File: src/rtl/iob_wb_pkg.sv
// +----------------------------------------------------------------------+
// | iob_wb_pkg: shared types and helpers for the IOb-to-Wishbone bridge  |
// | Rev 1.0                                                              |
// +----------------------------------------------------------------------+
`default_nettype none

package iob_wb_pkg;

    localparam int BYTE_OFF_W_MAX = 3;  // enough for a 64-bit data bus
    localparam int SEL_MAX_W      = 8;

    typedef enum logic [1:0] {
        ST_IDLE = 2'd0,
        ST_BUS  = 2'd1,
        ST_RESP = 2'd2
    } state_t;

    // Contiguous read mask of read_bytes lanes, aligned down to a read_bytes boundary.
    function automatic logic [SEL_MAX_W-1:0] rd_sel_mask(
        input logic [BYTE_OFF_W_MAX-1:0] off,
        input int unsigned               read_bytes
    );
        int unsigned base;
        int unsigned mask;
        base = (int'(off) / read_bytes) * read_bytes;
        mask = (32'd1 << read_bytes) - 32'd1;
        return SEL_MAX_W'(mask << base);
    endfunction

endpackage

`default_nettype wire

File: src/rtl/iob_wb_timeout_cnt.sv
// +----------------------------------------------------------------------+
// | iob_wb_timeout_cnt: saturating wait counter with terminal count      |
// | Rev 1.0                                                              |
// +----------------------------------------------------------------------+
`default_nettype none

module iob_wb_timeout_cnt #(
    parameter int TIMEOUT_W      = 8,
    parameter int TIMEOUT_CYCLES = 255
) (
    input  logic clk_i,
    input  logic arst_i,
    input  logic clr_i,
    input  logic en_i,
    output logic tc_o
);

    logic [TIMEOUT_W-1:0] cnt_q;

    always_ff @(posedge clk_i or posedge arst_i) begin
        if (arst_i) begin
            cnt_q <= '0;
        end else if (clr_i) begin
            cnt_q <= '0;
        end else if (en_i && (cnt_q != {TIMEOUT_W{1'b1}})) begin
            cnt_q <= cnt_q + 1'b1;
        end
    end

    // tc is raised in the last allowed wait cycle so the abort lands on the TIMEOUT_CYCLES-th edge.
    generate
        if (TIMEOUT_CYCLES == 0) begin : g_tc_off
            assign tc_o = 1'b0;
        end else begin : g_tc_on
            assign tc_o = en_i && (cnt_q == TIMEOUT_W'(TIMEOUT_CYCLES - 1));
        end
    endgenerate

endmodule

`default_nettype wire

File: src/rtl/iob_iob2wb_bridge.sv
// +----------------------------------------------------------------------+
// | iob_iob2wb_bridge: registered IOb slave to Wishbone classic master   |
// | Rev 1.0                                                              |
// +----------------------------------------------------------------------+
`default_nettype none

module iob_iob2wb_bridge
    import iob_wb_pkg::*;
#(
    parameter int ADDR_W         = 32,
    parameter int DATA_W         = 32,
    parameter int READ_BYTES     = 4,
    parameter int TIMEOUT_W      = 8,
    parameter int TIMEOUT_CYCLES = 255
) (
    input  logic                clk_i,
    input  logic                arst_i,
    input  logic                valid_i,
    input  logic [ADDR_W-1:0]   addr_i,
    input  logic [DATA_W-1:0]   wdata_i,
    input  logic [DATA_W/8-1:0] wstrb_i,
    output logic [DATA_W-1:0]   rdata_o,
    output logic                ready_o,
    output logic                err_o,
    output logic                busy_o,
    output logic [ADDR_W-1:0]   wb_adr_o,
    output logic [DATA_W/8-1:0] wb_sel_o,
    output logic                wb_we_o,
    output logic                wb_cyc_o,
    output logic                wb_stb_o,
    output logic [DATA_W-1:0]   wb_dat_o,
    input  logic                wb_ack_i,
    input  logic [DATA_W-1:0]   wb_dat_i,
    input  logic                wb_err_i
);

    localparam int SEL_W = DATA_W / 8;
    localparam int OFF_W = $clog2(SEL_W);

    state_t              state_q;
    logic [ADDR_W-1:0]   adr_q;
    logic [SEL_W-1:0]    sel_q;
    logic                we_q;
    logic                cyc_q;
    logic [DATA_W-1:0]   dat_q;
    logic [DATA_W-1:0]   rdata_q;
    logic                err_q;
    logic                ready_q;

    logic                w_we;
    logic [SEL_W-1:0]    w_rd_sel;
    logic                w_tc;

    assign w_we     = |wstrb_i;
    assign w_rd_sel = SEL_W'(rd_sel_mask(BYTE_OFF_W_MAX'(addr_i[OFF_W-1:0]), READ_BYTES));

    iob_wb_timeout_cnt #(
        .TIMEOUT_W      (TIMEOUT_W),
        .TIMEOUT_CYCLES (TIMEOUT_CYCLES)
    ) u_timeout_cnt (
        .clk_i  (clk_i),
        .arst_i (arst_i),
        .clr_i  (state_q != ST_BUS),
        .en_i   (state_q == ST_BUS),
        .tc_o   (w_tc)
    );

    always_ff @(posedge clk_i or posedge arst_i) begin
        if (arst_i) begin
            state_q <= ST_IDLE;
            adr_q   <= '0;
            sel_q   <= '0;
            we_q    <= 1'b0;
            cyc_q   <= 1'b0;
            dat_q   <= '0;
            rdata_q <= '0;
            err_q   <= 1'b0;
            ready_q <= 1'b0;
        end else begin
            case (state_q)
                ST_IDLE: begin
                    if (valid_i) begin
                        adr_q   <= addr_i;
                        dat_q   <= wdata_i;
                        we_q    <= w_we;
                        sel_q   <= w_we ? wstrb_i : w_rd_sel;
                        cyc_q   <= 1'b1;
                        state_q <= ST_BUS;
                    end
                end
                ST_BUS: begin
                    // Bus error outranks ack, and both outrank the timeout.
                    if (wb_err_i || wb_ack_i || w_tc) begin
                        cyc_q   <= 1'b0;
                        ready_q <= 1'b1;
                        state_q <= ST_RESP;
                        if (wb_err_i || !wb_ack_i) begin
                            err_q   <= 1'b1;
                            rdata_q <= '0;
                        end else begin
                            err_q   <= 1'b0;
                            rdata_q <= we_q ? '0 : wb_dat_i;
                        end
                    end
                end
                ST_RESP: begin
                    ready_q <= 1'b0;
                    state_q <= ST_IDLE;
                end
                default: begin
                    ready_q <= 1'b0;
                    cyc_q   <= 1'b0;
                    state_q <= ST_IDLE;
                end
            endcase
        end
    end

    assign rdata_o  = rdata_q;
    assign ready_o  = ready_q;
    assign err_o    = err_q;
    assign busy_o   = (state_q != ST_IDLE);
    assign wb_adr_o = adr_q;
    assign wb_sel_o = sel_q;
    assign wb_we_o  = we_q;
    assign wb_cyc_o = cyc_q;
    assign wb_stb_o = cyc_q;
    assign wb_dat_o = dat_q;

endmodule

`default_nettype wire

File: config.mk
export PLATFORM = ihp-sg13g2
export DESIGN_NAME = iob_iob2wb_bridge
export DESIGN_NICKNAME = d
export VERILOG_FILES = /design/src/rtl/iob_wb_pkg.sv /design/src/rtl/iob_wb_timeout_cnt.sv /design/src/rtl/iob_iob2wb_bridge.sv
export SDC_FILE = /design/constraint.sdc
export NUM_CORES = 1
export LEC_CHECK = 0
export BUFFER_PORTS_ARGS = -buffer_cell sg13g2_buf_2
export CAP_MARGIN = 20
export CELL_PAD_IN_SITES_DETAIL_PLACEMENT = 0
export CELL_PAD_IN_SITES_GLOBAL_PLACEMENT = 1
export CORE_ASPECT_RATIO = 0.7
export CORE_MARGIN = 20
export CORE_UTILIZATION = 35
export DETAILED_ROUTE_END_ITERATION = 10
export PLACE_DENSITY_LB_ADDON = 0.05
export SLEW_MARGIN = 20
export SYNTH_ARGS = -nofsm -noshare
export SYNTH_HDL_FRONTEND = slang
export SYNTH_SLANG_ARGS = --single-unit
File: constraint.sdc
create_clock -name clk_i -period 2 [get_ports clk_i]
set_input_delay 0 -clock clk_i [delete_from_list [all_inputs] [get_ports clk_i]]
set_output_delay 0 -clock clk_i [all_outputs]
set_load 0.005 [all_outputs]
Yosys cells after proc, flatten, opt, wreduce, memory -nomap -nowiden

Index checks and enable logic that the tools add are counted.

Register bits: 114
Bits in read-only memories: 0
Bits in writable memories: 0
Latch bits: 0
Memories: 0
Logic and storage cells: 49

Reduce and logical (&&, ||, !) cells: 15
Multipliers: 0
$lt $le $gt $ge: 0
Shifts and indexed selects: 0
Divide/modulo/power cells: 0
Bitwise gates (word level): 2
Add/subtract/negate cells: 1
Multiplexer cells: 14
Equal/unequal tests: 7

Operator list:

| kind                  | count |
|---|---|
| $mux W32              | 2 |
| $mux W8               | 2 |
| $add A8 B1 Y8 const B | 1 |
| $eq A8 B8 Y1 const B  | 1 |
| $ne A8 B8 Y1 const B  | 1 |
| $reduce_and A2 Y1     | 4 |
| $mux W1               | 4 |
| $mux W2               | 2 |
| $mux W4               | 1 |
| $ne A2 B2 Y1 const B  | 2 |
| $pmux W2 S2           | 1 |
| $reduce_bool A2 Y1    | 2 |
| $reduce_or A4 Y1      | 1 |
| $logic_or A1 B1 Y1    | 3 |
| $pmux W1 S3           | 1 |
| $reduce_and A3 Y1     | 1 |
| $eq A2 B1 Y1 const B  | 1 |
| $eq A2 B2 Y1 const B  | 1 |
| $logic_and A1 B1 Y1   | 2 |
| $logic_not A2 Y1      | 1 |
| $ne A2 B1 Y1 const B  | 1 |
| $not A1 Y1            | 2 |
| $pmux W1 S2           | 1 |
| $logic_not A1 Y1      | 1 |

Longest topological paths before layout

Depth in word-level cells: 5
Gate-level depth with buffers: 7

Cells and area by module

Synthesis repeated with hierarchy kept, for this count alone.

Cell total of the unflattened synthesis: 369
Area total of the unflattened synthesis: 8611.1 um^2

By module, submodules not included:

| module             | times used | cells an instance | area each (um^2) |
|---|---|---|---|
| iob_iob2wb_bridge  | 1          | 320               | 7796.5 |
| iob_wb_timeout_cnt | 1          | 49                | 814.7 |

Least setup slack after synthesis

No wires, ideal clock.

Path kind: register to register
From: register u_timeout_cnt.cnt_q[6]
To: register rdata_q[10], in the netlist rdata_o[10]
Path slack: 938 ps
Stages on the path, launching flop included: 7
Library setup time: 119 ps
Arrival time: 943 ps
Data required time: 1881 ps
Cells stage by stage: dfrbpq_1 -> and4_1 -> and4_2 -> o21ai_1 -> buf_4 -> buf_8 -> a21o_1

Word-level cells in the longest chain between the ends: 4

RTL lines:

| item                               | line                     | source |
|---|---|---|
| start: declaration                 | iob_wb_timeout_cnt.sv:18 | `logic [TIMEOUT_W-1:0] cnt_q;` |
| start signal: assignment           | iob_wb_timeout_cnt.sv:26 | `cnt_q <= cnt_q + 1'b1;` |
| $eq A8 B8 Y1                       | iob_wb_timeout_cnt.sv:35 | `assign tc_o = en_i && (cnt_q == TIMEOUT_W'(TIMEOUT_CYCLES - 1));` |
| $logic_and A1 B1 Y1                | iob_wb_timeout_cnt.sv:35 |  |
| $logic_or A1 B1 Y1                 | iob_iob2wb_bridge.sv:93  | `if (wb_err_i \|\| wb_ack_i \|\| w_tc) begin` |
| $reduce_and A2 Y1 (no source line) | n/a                      |  |
| end signal: assignment             | iob_iob2wb_bridge.sv:102 | `rdata_q <= we_q ? '0 : wb_dat_i;` |
| end: declaration                   | iob_iob2wb_bridge.sv:46  | `logic [DATA_W-1:0] rdata_q;` |

Every way passes these cells.
A chain may end at the register's enable or synchronous reset.

Final worst setup path

From: register state_q[1]
To: register sel_q[3], in the netlist wb_sel_o[3]

Word-level cells in the longest chain between the ends: 2

RTL lines:

| item                               | line                    | source |
|---|---|---|
| start: declaration                 | iob_iob2wb_bridge.sv:40 | `state_t state_q;` |
| start signal: assignment           | iob_iob2wb_bridge.sv:70 | `state_q <= ST_IDLE;` |
| start signal: assignment           | iob_iob2wb_bridge.sv:88 | `state_q <= ST_BUS;` |
| start signal: assignment           | iob_iob2wb_bridge.sv:96 | `state_q <= ST_RESP;` |
| $logic_not A2 Y1                   | iob_iob2wb_bridge.sv:80 | `case (state_q)` |
| $reduce_and A2 Y1 (no source line) | n/a                     |  |
| end signal: assignment             | iob_iob2wb_bridge.sv:86 | `sel_q <= w_we ? wstrb_i : w_rd_sel;` |
| end: declaration                   | iob_iob2wb_bridge.sv:42 | `logic [SEL_W-1:0] sel_q;` |

Every way passes these cells.

==> results.cfg <==
[clock_tree]
clk_path_buf_depth = 3
numCtsBuffers = 49
cts.htree.levels = 5
clk_latency_ns = 0.36
clk_pin_slew_worst_paths_ns = 0.02
cts_sinks = 114
cts_tree = done
cts_resized = 0
cts_root_buffer = buf_8

[drt]
drt-initial-drc-count = 141
dr.pass1.iters = 4
drt-total-wl_um = 21100
wl_metal4_um = 152
wl_per_cell_um = 28.48
vias = 3835
drcViolationCount = 0
vias_per_cell = 5.175
drtAntennaViolNets = 0
drt-metal2-wl_um = 11900
wl_metal3_um = 9048

[grt]
antenna_found_initial = 0
grt_pass1_wl_um = 31770
grt_pass1_vias = 4438
track_usage_pct = 7.404
grt_max_degree = 17
overflow = 0

[power]
p_comb_share_pct = 14.8
seqPwrFrac_pct = 46.9
p_sw_share_pct = 18.32
max-vdd-ir-drop_mv = 6.114
clockPowerShare_pct = 38.3
design_power_total_w = 0.008570
p_switching_w = 0.001570
p_int_w = 0.006999
p_leak_nw = 719.0
power_per_cell_area_mw_per_mm2 = 626.1

[floorplanning]
die_height_um = 168.9
initial_utilization_pct = 36.24
rows = 33
core_sq_mm = 0.02293
dieArea_sq_mm = 0.03787
nWellTaps = 0
die_w_um = 224.2
ioPinCount = 211

[cells_and_area]
multi_input_comb_area_sq_mm = 0.002466
area_growth_pct = 64.68
antennaDiodeCount = 0
final_nets = 834
drive_gt1_share_pct = 36.03
fillers = 1125
regArea_sq_mm = 0.005585
fin_util_pct = 59.69

[hold_path]
hold_path_class = input port to register
whs_path_depth = 5

[run]
maxCapViolCount = 0

[yosys]
ys_seq_area_share_pct = 67.19
postSynthAreaPerCell_sq_um = 24.96
ys_ff_latch = 114
synth_warnings = 1
netlist_instances = 333
syn-num-nets = 438
yosysUniqueCellTypes = 27
syn-cell-area_sq_mm = 0.008312

[timing]
setup_tns_ns = 0
worst_pin_slew_ns = 0.2971
holdWs_ns = 0.08854
max_freq_mhz = 642.7
setup_viol = 0
drv_fanout = 1
clock_skew_ns = 0.003660
drv_slew = 0
post-route-min-period_ns = 1.556
hold_violations = 0
rsz0062_at_grt = no
slew_headroom_pct = 88.15
period_share_pct = 77.80

[placed_design]
hpwl_um = 15580
globalplace.congestion = 0.5888
io_buffers = 210

[status]
violations = fanout limit
run_status = finished, violations left

[setup_path]
worst-path-max-fanout = 8
crit_type = register to register
rrSetupSlack_ns = 0.44
crit_path_end_kind = register
cp.arrival_ns = 1.79
cp-start-kind = register
crit_required_ns = 2.23
rr_worst_depth = 7
==> flip-flops by register name, indices dropped and copies added, names as in the netlist <==
register / cells
wb_adr_o: 32
wb_cyc_o: 1
err_o: 1
u_timeout_cnt.cnt_q: 8
ready_o: 1
rdata_o: 32
wb_dat_o: 32
wb_sel_o: 4
state_q: 2
wb_we_o: 1
==> power groups by stage <==
stage	clock, W	combinational [W]	sequential [W]
floorplan	0	0.000498	0.00401
global placement	0	0.00113	0.00404
detailed placement	0	0.00113	0.00403
CTS	0.00333	0.00128	0.00402
global route	0.00345	0.00137	0.00407
finish	0.00328	0.00126	0.00402
==> worst max-delay path, cell delays in order, from the launching register on <==
cell           delay, ns
dfrbpq_1            0.22
nor2b_1             0.11
and2_1              0.20
buf_1               0.22
buf_1               0.18
o21ai_1             0.06
dlygate4sd3_1       0.39
o21ai_1             0.04
==> synth_stat cells <==
master	n	area share [%]
dfrbpq_1	114	67
mux2_1	64	14
and2_1	33	3.6
a21o_1	32	4.9
o21ai_1	15	1.6
inv_1	11	0.72
a21oi_1	10	1.1
buf_2	8	0.87
nor2_1	6	0.52
nor2b_1	6	0.65
nor3_1	6	0.65
buf_1	4	0.35
and4_1	3	0.52
buf_8	3	0.85
or2_1	3	0.33
and3_1	2	0.31
buf_4	2	0.35
nand3_1	2	0.22
a22oi_1	1	0.13
and4_2	1	0.20
nand2_1	1	0.087
nand2b_1	1	0.11
nand3b_1	1	0.15
nand4_1	1	0.13
nor3_2	1	0.20
nor4_1	1	0.13
or2_2	1	0.13
==> what timing repair did <==
item	in CTS	in global routing
endpoints found under the hold margin	105	0
setup buffers	0	0
hold buffers	108	0
setup endpoints to repair	0	0
==> worst paths after layout <==
path,from,to
min in group asynchronous,arst_i,wb_dat_o[15]
worst max register to register,state_q[1],wb_sel_o[3]
max in group asynchronous,arst_i,wb_adr_o[12]
worst min-delay path,valid_i,wb_we_o
worst max-delay path,state_q[1],wb_sel_o[3]
worst min register to register,ready_o,ready_o
==> routing by layer <==
layer | GRT usage [%] | up-vias | share of wire [%]
Metal5 | 0 | - | 0
Metal4 | 0.05895 | 0 | 0.72
Metal3 | 11.71 | 18 | 43
Metal2 | 18.67 | 1753 | 56
Metal1 | - | 2064 | -
==> cell usage in the layout (no fill, tap or decap), types with 6 or more instances in the layout <==
cell	count
and2_1	33
nor2b_1	6
buf_1	40
a21oi_1	10
inv_1	24
dlygate4sd3_1	108
buf_2	214
buf_16	16
o21ai_1	15
nor3_1	6
a21o_1	32
mux2_1	64
nor2_1	6
buf_8	33
dfrbpq_1	114
==> cells by family (layout without fill, tap and decap cells) <==
kind of cell / count (synthesis) / count (layout) / share of synthesized area [%]
AOI/OAI and AO/OA: 58 / 58 / 7.749
buffers and inverters: 28 / 436 / 3.143
and+or+nand+nor: 69 / 69 / 7.946
DFF: 114 / 114 / 67.19
muxes: 64 / 64 / 13.97
==> metrics by stage <==
step           cells  setup WS [ns]  area [sq um]
2_1_floorplan    333         0.7931          8314
3_3_place_gp     570         0.6516         10340
3_5_place_dp     570         0.5764         10340
4_1_cts          741         0.4311         13690
5_1_grt          741         0.2940         13690
6_report         741         0.4441         13690
==> area by class of cell <==
class | count | share of cell area, %
Sequential cell | 114 | 40.80
Timing Repair Buffer | 362 | 29.19
Multi-Input combinational cell | 191 | 18.01
Clock buffer | 49 | 10.99
Clock inverter | 14 | 0.5567
Inverter | 11 | 0.4507
Power figures use the tool's default switching activity.
